This run uses the IHP SG13G2 PDK with a modified .lib file. The gates' delay, capacitance and power values were changed, so the results differ from those of the original IHP SG13G2. The other PDK files (.lef, .gds, wire RC) are unchanged.

===== config.mk =====
export PLATFORM = ihp-sg13g2
export DESIGN_NAME = prog_counter
export DESIGN_NICKNAME = d
export VERILOG_FILES = /design/src/rtl/prog_counter.sv
export SDC_FILE = /design/constraint.sdc
export NUM_CORES = 1
export LEC_CHECK = 0
export ABC_AREA = 0
export BUFFER_PORTS_ARGS = -buffer_cell sg13g2_buf_2
export CAP_MARGIN = 40
export CORE_ASPECT_RATIO = 0.9
export CORE_MARGIN = 20
export CORE_UTILIZATION = 45
export DETAILED_ROUTE_END_ITERATION = 8
export LIB_FILES = /design/modified/sg13g2_stdcell_typ_1p20V_25C.lib
export PLACE_DENSITY = 0.72
export REMOVE_ABC_BUFFERS = 1
export SYNTH_ARGS = -nofsm -noshare
export SYNTH_HDL_FRONTEND = slang
export SYNTH_SLANG_ARGS = --single-unit

===== constraint.sdc =====
create_clock -name clk -period 1.6 [get_ports clk]
set_input_delay 0.16 -clock clk [delete_from_list [all_inputs] [get_ports clk]]
set_output_delay 0.16 -clock clk [all_outputs]
set_load 0.02 [all_outputs]

===== src/rtl/prog_counter.sv =====
// Parametrised registered program/address counter with step, up/down, load,
// synchronous clear, wrap or saturate mode and overflow/terminal flags.
module prog_counter #(
  parameter int unsigned      WIDTH     = 16,
  parameter int unsigned      STEP      = 1,
  parameter bit               SATURATE  = 1'b0,
  parameter logic [WIDTH-1:0] RESET_VAL = '0
) (
  input  logic             clk,
  input  logic             reset,
  input  logic             clr,
  input  logic             load,
  input  logic [WIDTH-1:0] load_val,
  input  logic             inc,
  input  logic             dec,
  output logic [WIDTH-1:0] out,
  output logic             ovf,
  output logic             at_max,
  output logic             at_min
);

  if (WIDTH < 2 || WIDTH > 32) begin : g_bad_width
    $error("prog_counter: WIDTH must be in 2..32");
  end
  if (STEP == 0 || 64'(STEP) >= (64'd1 << WIDTH)) begin : g_bad_step
    $error("prog_counter: STEP must be in 1..2^WIDTH-1");
  end

  localparam logic [WIDTH-1:0] STEP_W = WIDTH'(STEP);

  logic [WIDTH-1:0] operand_b;
  logic [WIDTH-1:0] chain_sum;
  logic [WIDTH:0]   carry;
  logic             wrapped;
  logic [WIDTH-1:0] nxt_out;
  logic             nxt_ovf;

  // Decrement reuses the adder as out + ~STEP + 1; carry-out then means "no borrow".
  assign operand_b = dec ? ~STEP_W : STEP_W;
  assign carry[0]  = dec;

  for (genvar i = 0; i < WIDTH; i++) begin : g_fa
    assign chain_sum[i] = out[i] ^ operand_b[i] ^ carry[i];
    assign carry[i+1]   = (out[i] & operand_b[i]) | (carry[i] & (out[i] ^ operand_b[i]));
  end

  assign wrapped = inc ? carry[WIDTH] : ~carry[WIDTH];

  always_comb begin
    // NOTE: defaults first so every path assigns both outputs and no latch is inferred.
    nxt_out = out;
    nxt_ovf = 1'b0;
    if (clr) begin
      nxt_out = RESET_VAL;
    end else if (load) begin
      nxt_out = load_val;
    end else if (inc ^ dec) begin
      nxt_out = chain_sum;
      if (wrapped) begin
        nxt_ovf = 1'b1;
        if (SATURATE) begin
          nxt_out = inc ? '1 : '0;
        end
      end
    end
  end

  // NOTE: non-blocking assignments so every register samples pre-edge values.
  always_ff @(posedge clk or posedge reset) begin
    if (reset) begin
      out <= RESET_VAL;
      ovf <= 1'b0;
    end else begin
      out <= nxt_out;
      ovf <= nxt_ovf;
    end
  end

  assign at_max = &out;
  assign at_min = ~|out;

endmodule

===== ihp-sg13g2_excerpts/config.mk =====
# Some lines of ihp-sg13g2/config.mk
# A value set with ?= is a default, which the design's own settings replace.
export DONT_USE_CELLS += \
sg13g2_lgcp_1 \
sg13g2_sighold \
sg13g2_slgcp_1 \
sg13g2_dfrbp_2
export CORE_MARGIN ?= 17.5
export PLACE_DENSITY ?= 0.65
export MIN_ROUTING_LAYER    ?= Metal2
export MAX_ROUTING_LAYER    ?= Metal5

===== ihp-sg13g2_excerpts/tech.lef =====
# Some lines of ihp-sg13g2/lef/sg13g2_tech.lef
LAYER Metal1
  TYPE ROUTING ;
  DIRECTION HORIZONTAL ;
  PITCH 0.42 ;
  WIDTH 0.16 ;
END Metal1
LAYER Metal2
  TYPE ROUTING ;
  DIRECTION VERTICAL ;
  PITCH 0.48 ;
  WIDTH 0.20 ;
END Metal2
LAYER Metal3
  TYPE ROUTING ;
  DIRECTION HORIZONTAL ;
  PITCH 0.42 ;
  WIDTH 0.20 ;
END Metal3
LAYER Metal4
  TYPE ROUTING ;
  DIRECTION VERTICAL ;
  PITCH 0.48 ;
  WIDTH 0.20 ;
END Metal4
LAYER Metal5
  TYPE ROUTING ;
  DIRECTION HORIZONTAL ;
  PITCH 0.42 ;
  WIDTH 0.20 ;
END Metal5
# Some lines of ihp-sg13g2/lef/sg13g2_stdcell.lef
SITE CoreSite
  CLASS CORE ;
  SIZE 0.48 BY 3.78 ;
END CoreSite

===== ihp-sg13g2_excerpts/setRC.tcl =====
# Some lines of ihp-sg13g2/setRC.tcl
# Resistance in kohm and capacitance in pF, per um of wire. Final timing uses extracted values instead.
set_layer_rc -layer Metal2 -resistance 2.53519E-03 -capacitance 1.69121E-04
set_layer_rc -layer Metal3 -resistance 1.54329E-03 -capacitance 1.82832E-04
set_layer_rc -layer Metal4 -resistance 6.31424E-04 -capacitance 1.66454E-04
set_layer_rc -layer Metal5 -resistance 6.84051E-04 -capacitance 8.57431E-05
set_wire_rc -signal -resistance 2.07259E-03 -capacitance 1.73072E-04
set_wire_rc -clock -resistance 2.48603E-03 -capacitance 1.44812E-04

===== ihp-sg13g2_excerpts/modified/cells.lib =====
/* Modified .lib (not the original IHP SG13G2 values) */
/* Excerpt of the modified library that the flow read. Cells: for some kinds of gate, the type with
   the most instances after synthesis (run 1). It also covers part of the worst setup path after
   layout (run 1). Delay tables are given for some arcs of that path, cut to the rows and columns
   near its slews and loads. Where several tables fit an arc's edges, the slowest sets its delay;
   tables that set no delay on this path are left out. The other tables are samples, cut to their
   first index points. Other cells, attributes and tables are omitted. */
/* /design/modified/sg13g2_stdcell_typ_1p20V_25C.lib (modified) */
library (sg13g2_stdcell_typ_1p20V_25C) {
  delay_model : table_lookup;
  capacitive_load_unit (1,pf);
  leakage_power_unit : "1pW";
  time_unit : "1ns";
  voltage_unit : "1V";
  nom_voltage : 1.2;
  power_lut_template (POWER_7x7ds1) {
    variable_1 : input_transition_time;
    variable_2 : total_output_net_capacitance;
  }
  lu_table_template (TIMING_DELAY_7x7ds1) {
    variable_1 : input_net_transition;
    variable_2 : total_output_net_capacitance;
  }
  power_lut_template (passive_POWER_7x1ds1) {
    variable_1 : input_transition_time;
  }
  cell (sg13g2_a22oi_1) {
    area : 10.8486;
    cell_leakage_power : 161.083;
    pin (Y) {
      direction : "output";
      function : "!((A1*A2)+(B1*B2))";
      timing () {
        related_pin : "B2";
        timing_sense : negative_unate;
        timing_type : combinational;
        when : "(A1 * !A2)";
        cell_fall (TIMING_DELAY_7x7ds1) {
          index_1 ("0.0186, 0.0966");
          index_2 ("0.001, 0.0234");
          values ( \
            "0.0494819, 0.183766", \
            "0.0855859, 0.243699" \
          );
        }
      }
      internal_power () {
        related_pin : "B2";
        rise_power (POWER_7x7ds1) {
          index_1 ("0.0186, 0.0966");
          index_2 ("0.001, 0.0234, 0.039");
          values ( \
            "0.00138032, 0.00151066, 0.00150436", \
            "0.00123906, 0.00139004, 0.00142227" \
          );
        }
      }
    }
    pin (A1) {
      direction : "input";
      capacitance : 0.00220356;
    }
    pin (A2) {
      direction : "input";
      capacitance : 0.00219794;
    }
    pin (B1) {
      direction : "input";
      capacitance : 0.00215689;
    }
    pin (B2) {
      direction : "input";
      capacitance : 0.00214093;
    }
  }
  cell (sg13g2_and2_1) {
    area : 9.072;
    cell_leakage_power : 112.84;
    pin (X) {
      direction : "output";
      function : "(A*B)";
      timing () {
        related_pin : "A";
        timing_sense : positive_unate;
        timing_type : combinational;
        cell_rise (TIMING_DELAY_7x7ds1) {
          index_1 ("0.0186, 0.0966");
          index_2 ("0.001, 0.0234, 0.039");
          values ( \
            "0.0769051, 0.156695, 0.207391", \
            "0.114245, 0.195164, 0.245772" \
          );
        }
      }
    }
    pin (A) {
      direction : "input";
      capacitance : 0.00200862;
    }
    pin (B) {
      direction : "input";
      capacitance : 0.00200353;
    }
  }
  cell (sg13g2_buf_1) {
    area : 7.2576;
    cell_leakage_power : 166.579;
    pin (X) {
      direction : "output";
      function : "A";
    }
    pin (A) {
      direction : "input";
      capacitance : 0.00165227;
    }
  }
  cell (sg13g2_buf_2) {
    area : 9.072;
    pin (X) {
      direction : "output";
      function : "A";
      timing () {
        related_pin : "A";
        timing_sense : positive_unate;
        timing_type : combinational;
        cell_rise (TIMING_DELAY_7x7ds1) {
          index_1 ("0.0966, 0.174");
          index_2 ("0.001, 0.0468");
          values ( \
            "0.1066, 0.187784", \
            "0.134216, 0.217089" \
          );
        }
      }
    }
    pin (A) {
      direction : "input";
      capacitance : 0.00191206;
    }
  }
  cell (sg13g2_dfrbpq_1) {
    area : 48.9888;
    cell_leakage_power : 413.518;
    pin (Q) {
      direction : "output";
      function : "IQ";
      timing () {
        related_pin : "CLK";
        timing_sense : non_unate;
        timing_type : rising_edge;
        cell_fall (TIMING_DELAY_7x7ds1) {
          index_1 ("0.0186, 0.0966, 0.174");
          index_2 ("0.001, 0.0234");
          values ( \
            "0.217542, 0.294856", \
            "0.270571, 0.348063", \
            "0.30622, 0.383671" \
          );
        }
      }
    }
    pin (CLK) {
      direction : "input";
      capacitance : 0.00199417;
      internal_power () {
        rise_power (passive_POWER_7x1ds1) {
          index_1 ("0.0186, 0.0966");
          values ( \
            "0.00618621, 0.00596988" \
          );
        }
      }
    }
    pin (D) {
      direction : "input";
      capacitance : 0.00102213;
    }
    pin (RESET_B) {
      direction : "input";
      capacitance : 0.0036624;
    }
    ff (IQ,IQN) {
      clear : "RESET_B'";
      clocked_on : "CLK";
      next_state : "D";
    }
  }
  cell (sg13g2_inv_1) {
    area : 5.4432;
    cell_leakage_power : 70.5636;
    pin (Y) {
      direction : "output";
      function : "!(A)";
      timing () {
        related_pin : "A";
        timing_sense : negative_unate;
        timing_type : combinational;
        cell_rise (TIMING_DELAY_7x7ds1) {
          index_1 ("0.0186, 0.0966");
          index_2 ("0.001, 0.0234, 0.039");
          values ( \
            "0.031464, 0.129892, 0.19605", \
            "0.0609451, 0.19489, 0.263683" \
          );
        }
      }
    }
    pin (A) {
      direction : "input";
      capacitance : 0.00220794;
    }
  }
  cell (sg13g2_mux2_1) {
    area : 18.144;
    cell_leakage_power : 182.291;
    pin (X) {
      direction : "output";
      function : "(!S*A0)+(S*A1)";
      timing () {
        related_pin : "A0";
        timing_sense : positive_unate;
        timing_type : combinational;
        cell_rise (TIMING_DELAY_7x7ds1) {
          index_1 ("0.0186, 0.0966, 0.174");
          index_2 ("0.001, 0.0234");
          values ( \
            "0.0987584, 0.187037", \
            "0.143152, 0.231846", \
            "0.173361, 0.263172" \
          );
        }
      }
    }
    pin (A0) {
      direction : "input";
      capacitance : 0.00236347;
    }
    pin (A1) {
      direction : "input";
      capacitance : 0.00245192;
    }
    pin (S) {
      direction : "input";
      capacitance : 0.00429276;
    }
  }
  cell (sg13g2_nand2_1) {
    area : 7.2576;
    cell_leakage_power : 88.5577;
    pin (Y) {
      direction : "output";
      function : "!(A*B)";
      timing () {
        related_pin : "A";
        timing_sense : negative_unate;
        timing_type : combinational;
        cell_rise (TIMING_DELAY_7x7ds1) {
          index_1 ("0.0186, 0.0966, 0.174");
          index_2 ("0.001, 0.0234, 0.039");
          values ( \
            "0.0363488, 0.138976, 0.208154", \
            "0.069929, 0.207221, 0.278866", \
            "0.0866869, 0.261293, 0.341494" \
          );
        }
      }
      internal_power () {
        related_pin : "B";
        rise_power (POWER_7x7ds1) {
          index_1 ("0.0186, 0.0966, 0.174");
          index_2 ("0.001, 0.0234");
          values ( \
            "0.00128516, 0.00138236", \
            "0.00118465, 0.00129268", \
            "0.0012613, 0.00125205" \
          );
        }
      }
    }
    pin (A) {
      direction : "input";
      capacitance : 0.00230874;
    }
    pin (B) {
      direction : "input";
      capacitance : 0.0023825;
    }
  }
  cell (sg13g2_nor2b_1) {
    area : 9.072;
    cell_leakage_power : 135.468;
    pin (Y) {
      direction : "output";
      function : "!(A+!B_N)";
    }
    pin (A) {
      direction : "input";
      capacitance : 0.00239725;
    }
    pin (B_N) {
      direction : "input";
      capacitance : 0.00185806;
    }
  }
  cell (sg13g2_nor4_2) {
    area : 21.7728;
    pin (Y) {
      direction : "output";
      function : "!(A+B+C+D)";
      timing () {
        related_pin : "D";
        timing_sense : negative_unate;
        timing_type : combinational;
        cell_rise (TIMING_DELAY_7x7ds1) {
          index_1 ("0.0186, 0.0966");
          index_2 ("0.001, 0.0468, 0.078");
          values ( \
            "0.0684925, 0.373905, 0.577088", \
            "0.0951909, 0.402084, 0.606052" \
          );
        }
      }
    }
    pin (A) {
      direction : "input";
      capacitance : 0.00472228;
    }
    pin (B) {
      direction : "input";
      capacitance : 0.00468807;
    }
    pin (C) {
      direction : "input";
      capacitance : 0.00465109;
    }
    pin (D) {
      direction : "input";
      capacitance : 0.00453786;
    }
  }
  cell (sg13g2_o21ai_1) {
    area : 9.072;
    cell_leakage_power : 117.775;
    pin (Y) {
      direction : "output";
      function : "!((A1+A2)*B1)";
      timing () {
        related_pin : "A1";
        timing_sense : negative_unate;
        timing_type : combinational;
        cell_rise (TIMING_DELAY_7x7ds1) {
          index_1 ("0.0966, 0.174");
          index_2 ("0.001, 0.0234");
          values ( \
            "0.178301, 0.47878", \
            "0.212963, 0.530641" \
          );
        }
      }
    }
    pin (A1) {
      direction : "input";
      capacitance : 0.00252866;
    }
    pin (A2) {
      direction : "input";
      capacitance : 0.00250545;
    }
    pin (B1) {
      direction : "input";
      capacitance : 0.00240722;
    }
  }
  cell (sg13g2_or4_1) {
    area : 14.5152;
    cell_leakage_power : 143.966;
    pin (X) {
      direction : "output";
      function : "(A+B+C+D)";
    }
    pin (A) {
      direction : "input";
      capacitance : 0.00235494;
    }
    pin (B) {
      direction : "input";
      capacitance : 0.00227241;
    }
    pin (C) {
      direction : "input";
      capacitance : 0.00224259;
    }
    pin (D) {
      direction : "input";
      capacitance : 0.00216788;
    }
  }
  cell (sg13g2_or4_2) {
    area : 16.3296;
    pin (X) {
      direction : "output";
      function : "(A+B+C+D)";
      timing () {
        related_pin : "B";
        timing_sense : positive_unate;
        timing_type : combinational;
        cell_fall (TIMING_DELAY_7x7ds1) {
          index_1 ("0.0186, 0.0966, 0.174");
          index_2 ("0.001, 0.0468");
          values ( \
            "0.319681, 0.468333", \
            "0.357092, 0.50565", \
            "0.386583, 0.535556" \
          );
        }
      }
    }
    pin (A) {
      direction : "input";
      capacitance : 0.00233681;
    }
    pin (B) {
      direction : "input";
      capacitance : 0.00227057;
    }
    pin (C) {
      direction : "input";
      capacitance : 0.00224179;
    }
    pin (D) {
      direction : "input";
      capacitance : 0.00216403;
    }
  }
  cell (sg13g2_xor2_1) {
    area : 14.5152;
    cell_leakage_power : 147.854;
    pin (X) {
      direction : "output";
      function : "(A^B)";
      timing () {
        related_pin : "A";
        timing_sense : positive_unate;
        timing_type : combinational;
        when : "!B";
        cell_fall (TIMING_DELAY_7x7ds1) {
          index_1 ("0.0966, 0.174");
          index_2 ("0.001, 0.0234, 0.039");
          values ( \
            "0.205184, 0.315267, 0.377905", \
            "0.2394, 0.352533, 0.415603" \
          );
        }
      }
    }
    pin (A) {
      direction : "input";
      capacitance : 0.00482603;
    }
    pin (B) {
      direction : "input";
      capacitance : 0.00431391;
    }
  }
}

The following results are with the modified .lib, not the original.
---- After elaboration in Yosys (flattened, before gate mapping) ----
Cells that the tools add are included.
W data, S select, Z words.
word-level totals
  output and inout port bits .............. 19
  register bits after elaboration ......... 17
  input bits .............................. 22
cells by class
  multiplexer cells ....................... 9
  bitwise operators ....................... 82
  reductions and logical operators ........ 4
operators with widths
  cell                number
  $mux W16            4
  $xor A1 B1 Y1       33
  $and A1 B1 Y1       32
  $or A1 B1 Y1        16
  $reduce_and A16 Y1  1
  $reduce_or A16 Y1   1
  $mux W1             5
  $reduce_bool A3 Y1  1
  $logic_not A1 Y1    1
  $not A1 Y1          1

---- Longest topological paths before layout ----
Gate-level depths: netlist (run 1).
  depth after elaboration ................. 40
  depth in mapped cells ................... 6

---- Worst setup path after synthesis (run 1) ----
No wires, ideal clock.
  kind .................................... register to register
  start ................................... register out[1]
  end ..................................... register out[10]
  data required time ...................... 1.394 ns
  setup slack ............................. -0.199 ns
  cell stages (with the launch flop) ...... 7
  arrival ................................. 1.592 ns
  cell sequence ........................... dfrbpq_1 -> buf_16 -> nand4_1 -> nor4_2 -> a22oi_1 -> xor2_1 -> o21ai_1
on the way
  longest elaborated chain between the ends .. 23
  elaborated cells between the ends (all ways) .. 24
RTL lines
  element                   RTL line  text
  start: declaration        16        output logic [WIDTH-1:0] out,
  start signal: assignment  74        out <= nxt_out;
  $xor A1 B1 Y1             44        assign carry[i+1] = (out[i] & operand_b[i]) | (carry[i] & (out[i] ^ operand_b[i]));
  $and A1 B1 Y1             44
  $or A1 B1 Y1 (*)          44
  $and A1 B1 Y1 (*)         44
  $or A1 B1 Y1 (*)          44
  $and A1 B1 Y1 (*)         44
  $or A1 B1 Y1 (*)          44
  $and A1 B1 Y1 (*)         44
  [7 not listed]            --
  $and A1 B1 Y1 (*)         44
  $or A1 B1 Y1 (*)          44
  $and A1 B1 Y1 (*)         44
  $or A1 B1 Y1 (*)          44
  $xor A1 B1 Y1 (*)         43        assign chain_sum[i] = out[i] ^ operand_b[i] ^ carry[i];
  $mux W16 (*)              57        end else if (inc ^ dec) begin
  $mux W16 (*)              55        end else if (load) begin
  $mux W16 (*)              53        if (clr) begin
Every way passes the cells marked *; elsewhere a longest branch is shown, timed or not. The select of a mux whose other input is x is not followed.
A chain may end at the register's enable or synchronous reset.

---- Final worst setup path (run 1) ----
  start ................................... register out[2]
  end ..................................... register out[13]
on the way
  longest elaborated chain between the ends .. 27
  elaborated cells between the ends (all ways) .. 28
RTL lines
  element            RTL line
  $xor A1 B1 Y1      44
  $and A1 B1 Y1      44
  $or A1 B1 Y1 (*)   44
  $and A1 B1 Y1 (*)  44
  $or A1 B1 Y1 (*)   44
  $and A1 B1 Y1 (*)  44
  $or A1 B1 Y1 (*)   44
  $and A1 B1 Y1 (*)  44
  [11 not listed]    --
  $and A1 B1 Y1 (*)  44
  $or A1 B1 Y1 (*)   44
  $and A1 B1 Y1 (*)  44
  $or A1 B1 Y1 (*)   44
  $xor A1 B1 Y1 (*)  43
  $mux W16 (*)       57
  $mux W16 (*)       55
  $mux W16 (*)       53
Marks and branches as above.

---- Use of the excerpt's cells after synthesis (run 1) ----
instances and area
  library cell                   number  area (um2)
  dfrbpq_1                       17      832.8
  nand2_1                        17      123.4
  a22oi_1                        13      141.0
  nor2b_1                        12      108.9
  o21ai_1                        11      99.8
  and2_1                         10      90.7
  inv_1                          10      54.4
  buf_1                          7       50.8
  xor2_1                         6       87.1
  mux2_1                         4       72.6
  nor4_2                         2       43.5
  or4_1                          2       29.0
  or4_2                          1       16.3
  types not in the excerpt (15)  62      698.5
  total                          174     2448.9

---- Worst setup path after layout (run 1), arc by arc ----
Extracted parasitics: loads include the wires, and delays are computed at the effective capacitance, not at the whole load.
start of the path
  kind .................................... register to register
  launch clock arrival .................... 0.2123 ns
arcs
  library cell  pins      transitions   wire delay to the input (ns)  slew at the input (ns)  load capacitance (pF)  cell delay (ns)
  dfrbpq_1      CLK to Q  rise to fall  0.0000                        0.0462                  0.0132                 0.2782
  or4_2         B to X    fall to fall  0.0001                        0.0685                  0.0104                 0.3741
  nor4_2        D to Y    fall to rise  0.0001                        0.0889                  0.0080                 0.1394
  buf_2         A to X    rise to rise  0.0000                        0.1447                  0.0183                 0.1547
  a22oi_1       B2 to Y   rise to fall  0.0003                        0.0583                  0.0068                 0.1058
  xor2_1        A to X    fall to fall  0.0000                        0.1193                  0.0047                 0.2334
  o21ai_1       A1 to Y   fall to rise  0.0000                        0.1064                  0.0020                 0.1966
at the end point
  arrival ................................. 1.6953 ns
  data required time ...................... 1.6027 ns
  setup slack ............................. -0.0927 ns

The following results are with the modified .lib, not the original.
==> results.tsv, run 1 <==
stage	metric	value	unit
run_status	status	complete, but fails checks	
run_status	violations	setup timing	
grt	grtUsageTotal	7.00	%
clocking	htreeDepth	2	
timing	drv_fanout	0	
synth	synth_ff_type	dfrbpq_1	
cells_and_area	drive_gt1_share	32.8	%
die	die-area	0.0130	sq mm
timing	finalWorstSetupSlack	-0.0927	ns
timing	finalSetupTns	-0.436	ns
placement	dpl.hpwl	5190	um
timing	min_period	1.69	ns
timing	finClkSkew	0.00840	ns
route	drcViolationCount	0	
setup_path	arrival	1.70	ns
synth	synth.ff_latch_count	17	
die	die_y	110	um
setup_path	path_max_fanout	5	
synth	synth_area_per_cell	14.1	sq um
grt	grtUsagemetal3	10.7	%
timing	max_slew_margin	85.3	%
setup_path	setup.worst_path.start_class	register	
setup_path	critPathKind	register to register	
synth	synth_top_area_cell	dfrbpq_1	
synth	synth-warning-count	1	
placement	dp_slack	-0.108	ns
timing	finalMaxSlewViolations	0	
setup_path	required	1.60	ns
die	boundaryPins	41	
synth	synth_top_area_share	34.0	%
synth	yosys-top-cells-count	17 x dfrbpq_1, 17 x nand2_1, 13 x a22oi_1, 12 x nor2b_1	
synth	synth.area.top_cells	dfrbpq_1 34%, a22oi_1 5.8%, nand2_1 5.0%, nor4_1 4.9%, nor2b_1 4.4%	
cells_and_area	nFillCells	250	
die	coreArea	0.00497	sq mm
route	wirelength	6880	um
grt	grt_pass1_wl	10200	um
route	via_per_inst	6.32	
synth	synth_cell_types	28	
route	drtIter0Drc	120	
placement	gp_congestion	0.511	
power	p_leak	171	nW
clocking	cts_tree	done	
cells_and_area	syn_to_final_growth	33.3	%
route	drt_pass1_iterations	4	
route	num_vias	1619	
timing	setup_violations	9	
grt	use_metal4	0	%
timing	final-hold-violation-count	0	
synth	ys_seq_area_share	34.0	%
min_path	min_path_type	input port to register	
timing	worst_slew_pin_slew	0.369	ns
die	fp.dieW	118	um
timing	rsz0062_at_grt	yes	
clocking	clock_path_buffers	2	
die	start_util	49.3	%
placement	io_buffer_count	40	
grt	top_usage_layer	Metal2	
placement	dp.cells	237	
clocking	clkLatencyLatePin	0.21	ns
synth	synthCells	174	
clocking	cts_made_buffers	5	
grt	grt.overflow.total	0	
clocking	clockRootBuffer	buf_4	
grt	grt_max_degree	9	
timing	final.period_utilization	106	%
power	vdd_drop_max	0.00227	V
grt	antenna_found_initial	0	
synth	netlist_area	0.00245	sq mm
grt	grt_pass1_vias	1560	
clocking	cts.reportedPaths.clkPinSlew	0.05	ns
cells_and_area	fin_nets	277	
route	wl_per_cell	26.9	um
die	fp-row-count	17	
route	antenna_left	0	
setup_path	end_kind	register	
power	powerDensity	234	mW/mm^2
placement	placed_area	0.00291	sq mm
job	cap_violations	0	
timing	max_freq	0.591	GHz
cells_and_area	fin_area	0.00327	sq mm
grt	grt_use_metal2	18.2	%
die	nWellTaps	0	
cells_and_area	insertedDiodeCount	0	
cells_and_area	finalNonFillerCells	256	
clocking	cts_sinks	17	
## sequential cells by signal (all words and copies together) (netlist names)
| signal | cells |
|---|---|
| out | 16 |
| ovf | 1 |
## worst max-delay path, stage by stage, from the launching register on
cell and delay, ns:
dfrbpq_1 0.28, or4_2 0.37, nor4_2 0.14, buf_2 0.15
a22oi_1 0.11, xor2_1 0.23, o21ai_1 0.20
## where the power goes
part / internal [mW] / switching, mW
Combinational: 0.0906 / 0.131
Clock: 0.0873 / 0.0935
Sequential: 0.341 / 0.0188
## cells by family (layout without fill, tap and decap cells)
| kind of cell | Yosys count | after routing | share of synthesized area (%) |
|---|---|---|---|
| simple gates | 94 | 94 | 37.1 |
| xor+xnor | 11 | 11 | 6.52 |
| mux | 4 | 4 | 2.96 |
| flops | 17 | 17 | 34.0 |
| compound gates | 28 | 28 | 11.3 |
| buf+inv | 20 | 102 | 8.08 |
## what timing repair did
item,CTS,global route
pin swaps,7,22
gates resized for setup,4,30
setup endpoints to repair,8,17
hold buffers,0,0
cloned,0,0
setup buffers,6,5
## path summary, 6_finish.rpt
check                        from      end  slack (ns)  cells after the start
min reg2reg                out[8]   out[8]        0.60                      2
min in group asynchronous   reset  out[14]        0.26                      2
max in group asynchronous   reset   out[8]        1.01                      3
max reg2reg                out[2]  out[13]       -0.09                      6
min                           clr   out[4]        0.16                      2
max                        out[2]  out[13]       -0.09                      6
## layer usage
metal	routed length (um)	vias to the layer above
Metal1	-	797
Metal2	3520	735
Metal3	2870	85
Metal4	464	2
Metal5	26	-
## per-stage QoR
step                      util (%)  hold WS [ns]  power (mW)
final                         65.8         0.156       0.763
after CTS                     61.5         0.153       0.738
after detailed placement      58.6         0.382       0.555
after global placement        58.6         0.377       0.545
after floorplan                  -         0.228       0.465
after global routing          65.8         0.151       0.805
## layout by cell type, fill, tap and decap left out, types with 4 or more instances in the layout
| cell type | instances |
|---|---|
| a22oi_1 | 13 |
| and2_1 | 10 |
| buf_1 | 30 |
| buf_2 | 52 |
| buf_4 | 6 |
| dfrbpq_1 | 12 |
| dfrbpq_2 | 5 |
| inv_1 | 12 |
| mux2_1 | 4 |
| nand2_1 | 16 |
| nand3_1 | 6 |
| nor2_1 | 10 |
| nor2b_1 | 12 |
| nor3_1 | 5 |
| nor3_2 | 6 |
| nor4_2 | 10 |
| o21ai_1 | 11 |
| xnor2_1 | 5 |
| xor2_1 | 6 |
## final cells by class
cell class | count | area (sq um) | share of cell area (%)
clock buffers | 5 | 72.6 | 2.22
clock inverters | 3 | 16.3 | 0.500
inverters | 10 | 56.2 | 1.72
multi-input cells | 137 | 1550 | 47.5
flip-flops and latches | 17 | 842 | 25.8
repair buffers | 84 | 728 | 22.3
(Power assumes the default switching activity.)
==> run 2: changes to the inputs <==
CORE_UTILIZATION = 32   (was 45)
PLACE_DENSITY = 0.54   (was 0.72)
The following results are with the modified .lib, not the original.
==> run 2 against run 1 <==
Against the previous run:
- the run still ends with setup timing unresolved
- largest cell class unchanged
- flip-flop and latch count is the same
- first-iteration DRC count shrank 30%
- critical endpoint is now out[10]
- fmax shrank 1.4%
- utilization shrank 21 points
- global-route usage shrank 1.8 points
- largest power group unchanged
==> results.tsv, run 2 (synthesized netlist as in run 1, its figures left out) <==
stage	metric	value	unit
placement	gp_congestion	0.514	
grt	antenna_found_initial	0	
cells_and_area	reg_top3	out: 16 flops, ovf: 1 flops	
setup_path	crit_family	compound AO/OA/AOI/OAI gates	
grt	grt_pass1_wl	9660	um
timing	finalWorstSetupSlack	-0.117	ns
cells_and_area	insertedDiodeCount	0	
setup_path	slowest_delay	0.27	ns
cells_and_area	mostFrequentLayoutCells	44 x buf_2, 42 x buf_1, 16 x nand2_1, 16 x dfrbpq_1	
timing	whs	0.185	ns
die	start_util	33.7	%
setup_path	critPathKind	register to register	
route	wl_metal4	204	um
clocking	cts_tree	done	
placement	dp.cells	244	
clocking	clock_path_buffers	2	
setup_path	timing.rr.start	out[3]	
clocking	clockRootBuffer	buf_4	
grt	grt_pass1_vias	1595	
route	top_layer	Metal4	
grt	grtUsageTotal	5.23	%
clocking	cts_made_buffers	5	
timing	max_slew_margin	89.0	%
die	die-area	0.0163	sq mm
placement	dpl.hpwl	5080	um
grt	grt_max_degree	9	
clocking	htreeDepth	2	
timing	finalMaxSlewViolations	0	
job	cap_violations	0	
timing	min_period	1.72	ns
setup_path	worstPathCellList	buf_2 -> nand4_1 -> buf_2 -> nor4_2 -> a22oi_1 -> xor2_1 -> o21ai_1	
die	coreArea	0.00728	sq mm
clocking	holdBufCountCts	0	
min_path	hold_start	load_val[12]	
setup_path	cpMaxStageDelayCell	dfrbpq_1	
cells_and_area	top_register	out	
timing	setup_violations	8	
route	wl_metal3	3150	um
power	p_leak	365	nW
die	nWellTaps	0	
timing	max_freq	0.583	GHz
power	powerDensity	232	mW/mm^2
route	drcViolationCount	0	
setup_path	cpMostUsedCell	buf_2	
min_path	min_path_type	input port to register	
placement	io_buffer_count	40	
cells_and_area	syn_to_final_growth	31.9	%
setup_path	cp-startpoint	out[3]	
route	drt_pass1_iterations	4	
timing	final-hold-violation-count	0	
route	via_per_inst	5.86	
cells_and_area	nFillCells	499	
setup_path	crit_buf_inv	2	
cells_and_area	finalNonFillerCells	260	
route	wl_metal2	2990	um
route	wirelength	6350	um
timing	final.period_utilization	107	%
run_status	violations	setup timing	
setup_path	end_kind	register	
route	wl_per_cell	24.4	um
cells_and_area	layout_commonest_cell	buf_2	
cells_and_area	largest_reg_flops	16	
die	die_y	123	um
die	boundaryPins	41	
setup_path	required	1.59	ns
timing	worst_slew_pin_slew	0.277	ns
route	drtIter0Drc	84	
timing	drv_fanout	0	
grt	grt.overflow.total	0	
setup_path	setup.worst_path.start_class	register	
route	antenna_left	0	
cells_and_area	fin_nets	281	
setup_path	arrival	1.71	ns
clocking	clkLatencyLatePin	0.21	ns
clocking	cts_sinks	17	
route	num_vias	1524	
setup_path	path_max_fanout	4	
die	fp-row-count	21	
timing	rsz0062_at_grt	yes	
die	fp.dieW	132	um
clocking	cts.reportedPaths.clkPinSlew	0.04	ns
timing	finClkSkew	0.00599	ns
cells_and_area	drive_gt1_share	26.2	%
power	vdd_drop_max	0.00218	V
run_status	status	complete, but fails checks	
[run 2: where the power goes]
group	switching, mW	internal, mW	total (mW)
Combinational	0.126	0.0902	0.216
Sequential	0.0142	0.340	0.354
Clock	0.0925	0.0873	0.180
[run 2: area by class of cell]
cell class	instances	area, sq um	share of cell area [%]
Sequential cell	17	835	25.8
Timing Repair Buffer	88	742	23.0
Inverter	10	54.4	1.68
Multi-Input combinational cell	137	1510	46.8
Clock buffer	5	72.6	2.25
Clock inverter	3	16.3	0.505
[run 2: metal layers]
layer | up-vias | global-route usage [%]
Metal5 | - | 0
Metal4 | 0 | 0.171
Metal2 | 685 | 11.2
Metal1 | 805 | -
Metal3 | 34 | 9.70
[run 2: metrics by stage]
stage	setup slack [ns]	power (mW)	util [%]	instance area, sq um	TNS, ns
floorplan	-0.235	0.465	-	2310	-1.46
detailed placement	-0.0921	0.558	40.7	2960	-0.332
CTS	-0.0488	0.740	42.2	3070	-0.363
finish	-0.117	0.751	44.4	3230	-0.467
global placement	-0.00487	0.558	40.7	2960	-0.00835
global route	-0.257	0.799	44.4	3230	-2.49
[run 2: worst paths after layout]
path	cells past startpoint	endpoint	slack, ns
worst min register to register	2	ovf	0.56
min in group asynchronous	2	out[0]	0.27
worst max-delay path	7	out[10]	-0.12
worst max register to register	7	out[10]	-0.12
max in group asynchronous	3	out[12]	1.00
worst min-delay path	3	out[12]	0.19
[run 2: what timing repair did]
item                       CTS  global route
pin swaps                    6            19
gates resized for setup      0            17
setup buffers                2             7
setup endpoints to repair   11            17
[run 2: worst reg2reg max path: stages, from the launching register on]
cell and delay (ns):
dfrbpq_1 0.27, buf_2 0.11, nand4_1 0.16, buf_2 0.16, nor4_2 0.19, a22oi_1 0.19
xor2_1 0.22, o21ai_1 0.19
==> run 3: changes to the inputs <==
--- a/config.mk
+++ b/config.mk
@@ -16,2 +16,3 @@
 export PLACE_DENSITY = 0.54
+export RECOVER_POWER = 100
 export REMOVE_ABC_BUFFERS = 1
==> constraint.sdc (replaced) <==
create_clock -name clk -period 1.6 [get_ports clk]
set_input_delay 0.08 -clock clk [delete_from_list [all_inputs] [get_ports clk]]
set_output_delay 0.08 -clock clk [all_outputs]
set_load 0.02 [all_outputs]
The following results are with the modified .lib, not the original.
==> run 3 against run 2 <==
Against the previous run:
- the run still ends with setup timing unresolved
- clock power is essentially flat
- worst hold slack worse by 0.10 ns
- sequential share of layout area up 0.096 points
- combinational power is essentially flat
- setup slack better by 0.069 ns
- design area grew 0.28%
- clock skew shrank 0.0022 ns
- flip-flop and latch count stayed put
- clock-buffer cell count is the same
- global-route usage increased by 0.12 points
- fmax increased by 4.2%
- via count up 0.92%
- critical path type unchanged
- critical endpoint is now out[13]
- highest routed layer unchanged
==> results.tsv, run 3 (synthesized netlist as in run 1, its figures left out) <==
stage	metric	value	unit
die	fp.dieW	132	um
timing	finalMaxSlewViolations	0	
grt	grtUsageTotal	5.35	%
cells_and_area	drive_gt1_share	23.0	%
power	p_int	516	uW
power	p_sw_share	31.4	%
job	cap_violations	0	
die	die-area	0.0163	sq mm
timing	max_slew_margin	86.0	%
placement	dp.cells	242	
setup_path	setup.worst_path.start_class	register	
die	nWellTaps	0	
grt	grt.overflow.total	0	
cells_and_area	layout_commonest_cell	buf_1	
cells_and_area	nFillCells	498	
route	antenna_left	0	
run_status	violations	setup timing	
timing	final-hold-violation-count	0	
clocking	holdBufCountCts	0	
grt	grt_pass1_vias	1573	
setup_path	end_kind	register	
timing	finalWorstSetupSlack	-0.0475	ns
cells_and_area	reg_top3	out: 16 flops, ovf: 1 flops	
die	boundaryPins	41	
die	start_util	33.7	%
route	wirelength	6470	um
min_path	min_path_cells	3	
grt	antenna_found_initial	0	
route	via_per_inst	5.89	
cells_and_area	syn_to_final_growth	32.3	%
setup_path	required	1.61	ns
placement	placed_area	0.00295	sq mm
timing	finClkSkew	0.00384	ns
cells_and_area	finalNonFillerCells	261	
timing	worst_slew_pin_slew	0.351	ns
die	die_y	123	um
timing	setup_violations	4	
timing	rsz0062_at_grt	yes	
grt	grt_max_degree	9	
timing	whs	0.0802	ns
route	drtIter0Drc	109	
power	p_switching	236	uW
clocking	clockRootBuffer	buf_4	
run_status	status	complete, but fails checks	
route	num_vias	1538	
cells_and_area	fin_area	0.00324	sq mm
power	seqPwrFrac	47.2	%
power	p_comb_share	28.4	%
placement	gp_congestion	0.511	
cells_and_area	mostFrequentLayoutCells	54 x buf_1, 33 x buf_2, 17 x nand2_1	
min_path	min_path_type	input port to register	
cells_and_area	fin_util	44.5	%
cells_and_area	fin_nets	282	
setup_path	ff2ff_path_depth	6	
route	drt_pass1_iterations	4	
timing	drv_fanout	0	
die	fp-row-count	21	
clocking	cts_tree	done	
clocking	cts.reportedPaths.clkPinSlew	0.04	ns
clocking	clkLatencyLatePin	0.21	ns
power	vdd_drop_max	0.00147	V
cells_and_area	insertedDiodeCount	0	
die	coreArea	0.00728	sq mm
setup_path	critPathKind	register to register	
timing	min_period	1.65	ns
cells_and_area	largest_reg_flops	16	
placement	io_buffer_count	40	
power	clkPwrFrac	24.3	%
power	powerDensity	232	mW/mm^2
clocking	htreeDepth	2	
clocking	cts_sinks	17	
setup_path	arrival	1.65	ns
power	p_leak	365	nW
grt	grt_pass1_wl	9700	um
clocking	cts_made_buffers	5	
timing	max_freq	0.607	GHz
clocking	clock_path_buffers	2	
setup_path	path_max_fanout	6	
route	drcViolationCount	0	
timing	final.period_utilization	103	%
cells_and_area	top_register	out	
placement	dpl.hpwl	5090	um
route	wl_per_cell	24.8	um
run 3: changes by cell type in the layout (fill, tap and decap cells not counted), sizes merged:
cell / previous run / this run
buf: 93 / 94
run 3: final timing paths:
path,start,end,slack (ns)
setup / recovery,out[3],out[13],-0.05
hold / removal,load_val[11],out[11],0.08
setup reg to reg,out[3],out[13],-0.05
hold reg to reg,out[15],ovf,0.59
max in group asynchronous,reset,ovf,1.11
min in group asynchronous,reset,out[0],0.16
run 3: what timing repair did:
action | CTS | global route
endpoints found under the setup margin | 9 | 16
pin swaps | 7 | 22
setup buffers | 2 | 9
gates resized for setup | 3 | 21
run 3: through the flow:
| stage | setup TNS, ns | worst slack [ns] | power, mW |
|---|---|---|---|
| 2_1_floorplan | -1.46 | -0.235 | 0.465 |
| 3_3_place_gp | -0.138 | -0.0424 | 0.558 |
| 3_5_place_dp | -0.0892 | -0.0488 | 0.559 |
| 4_1_cts | -0.0551 | -0.0449 | 0.748 |
| 5_1_grt | -1.30 | -0.163 | 0.808 |
| 6_report | -0.0884 | -0.0475 | 0.753 |
run 3: final cells by class:
class	instances	area [sq um]	area share, %
Inverter	10	54.4	1.68
Sequential cell	17	840	25.9
Multi-Input combinational cell	137	1530	47.1
Clock buffer	5	72.6	2.24
Clock inverter	3	16.3	0.504
Timing Repair Buffer	89	729	22.5
run 3: critical path, stage by stage, from the launching register on:
cell and delay (ns):
dfrbpq_2 0.27, or4_2 0.38, nor4_2 0.11, buf_2 0.15, a22oi_1 0.12, xor2_1 0.22, o21ai_1 0.19
run 3: per-layer routing:
metal,track usage [%],routed length (um),up-vias
Metal4,0,96,0
Metal1,-,-,806
Metal2,11.5,3200,713
Metal3,10.0,3170,19
Metal5,0,0,-
run 3: power by group through the flow:
stage | clock network [mW] | logic [mW] | registers (mW)
3_5_place_dp | 0 | 0.202 | 0.357
3_3_place_gp | 0 | 0.202 | 0.357
5_1_grt | 0.210 | 0.240 | 0.358
2_1_floorplan | 0 | 0.0850 | 0.380
4_1_cts | 0.190 | 0.204 | 0.354
6_report | 0.183 | 0.214 | 0.356
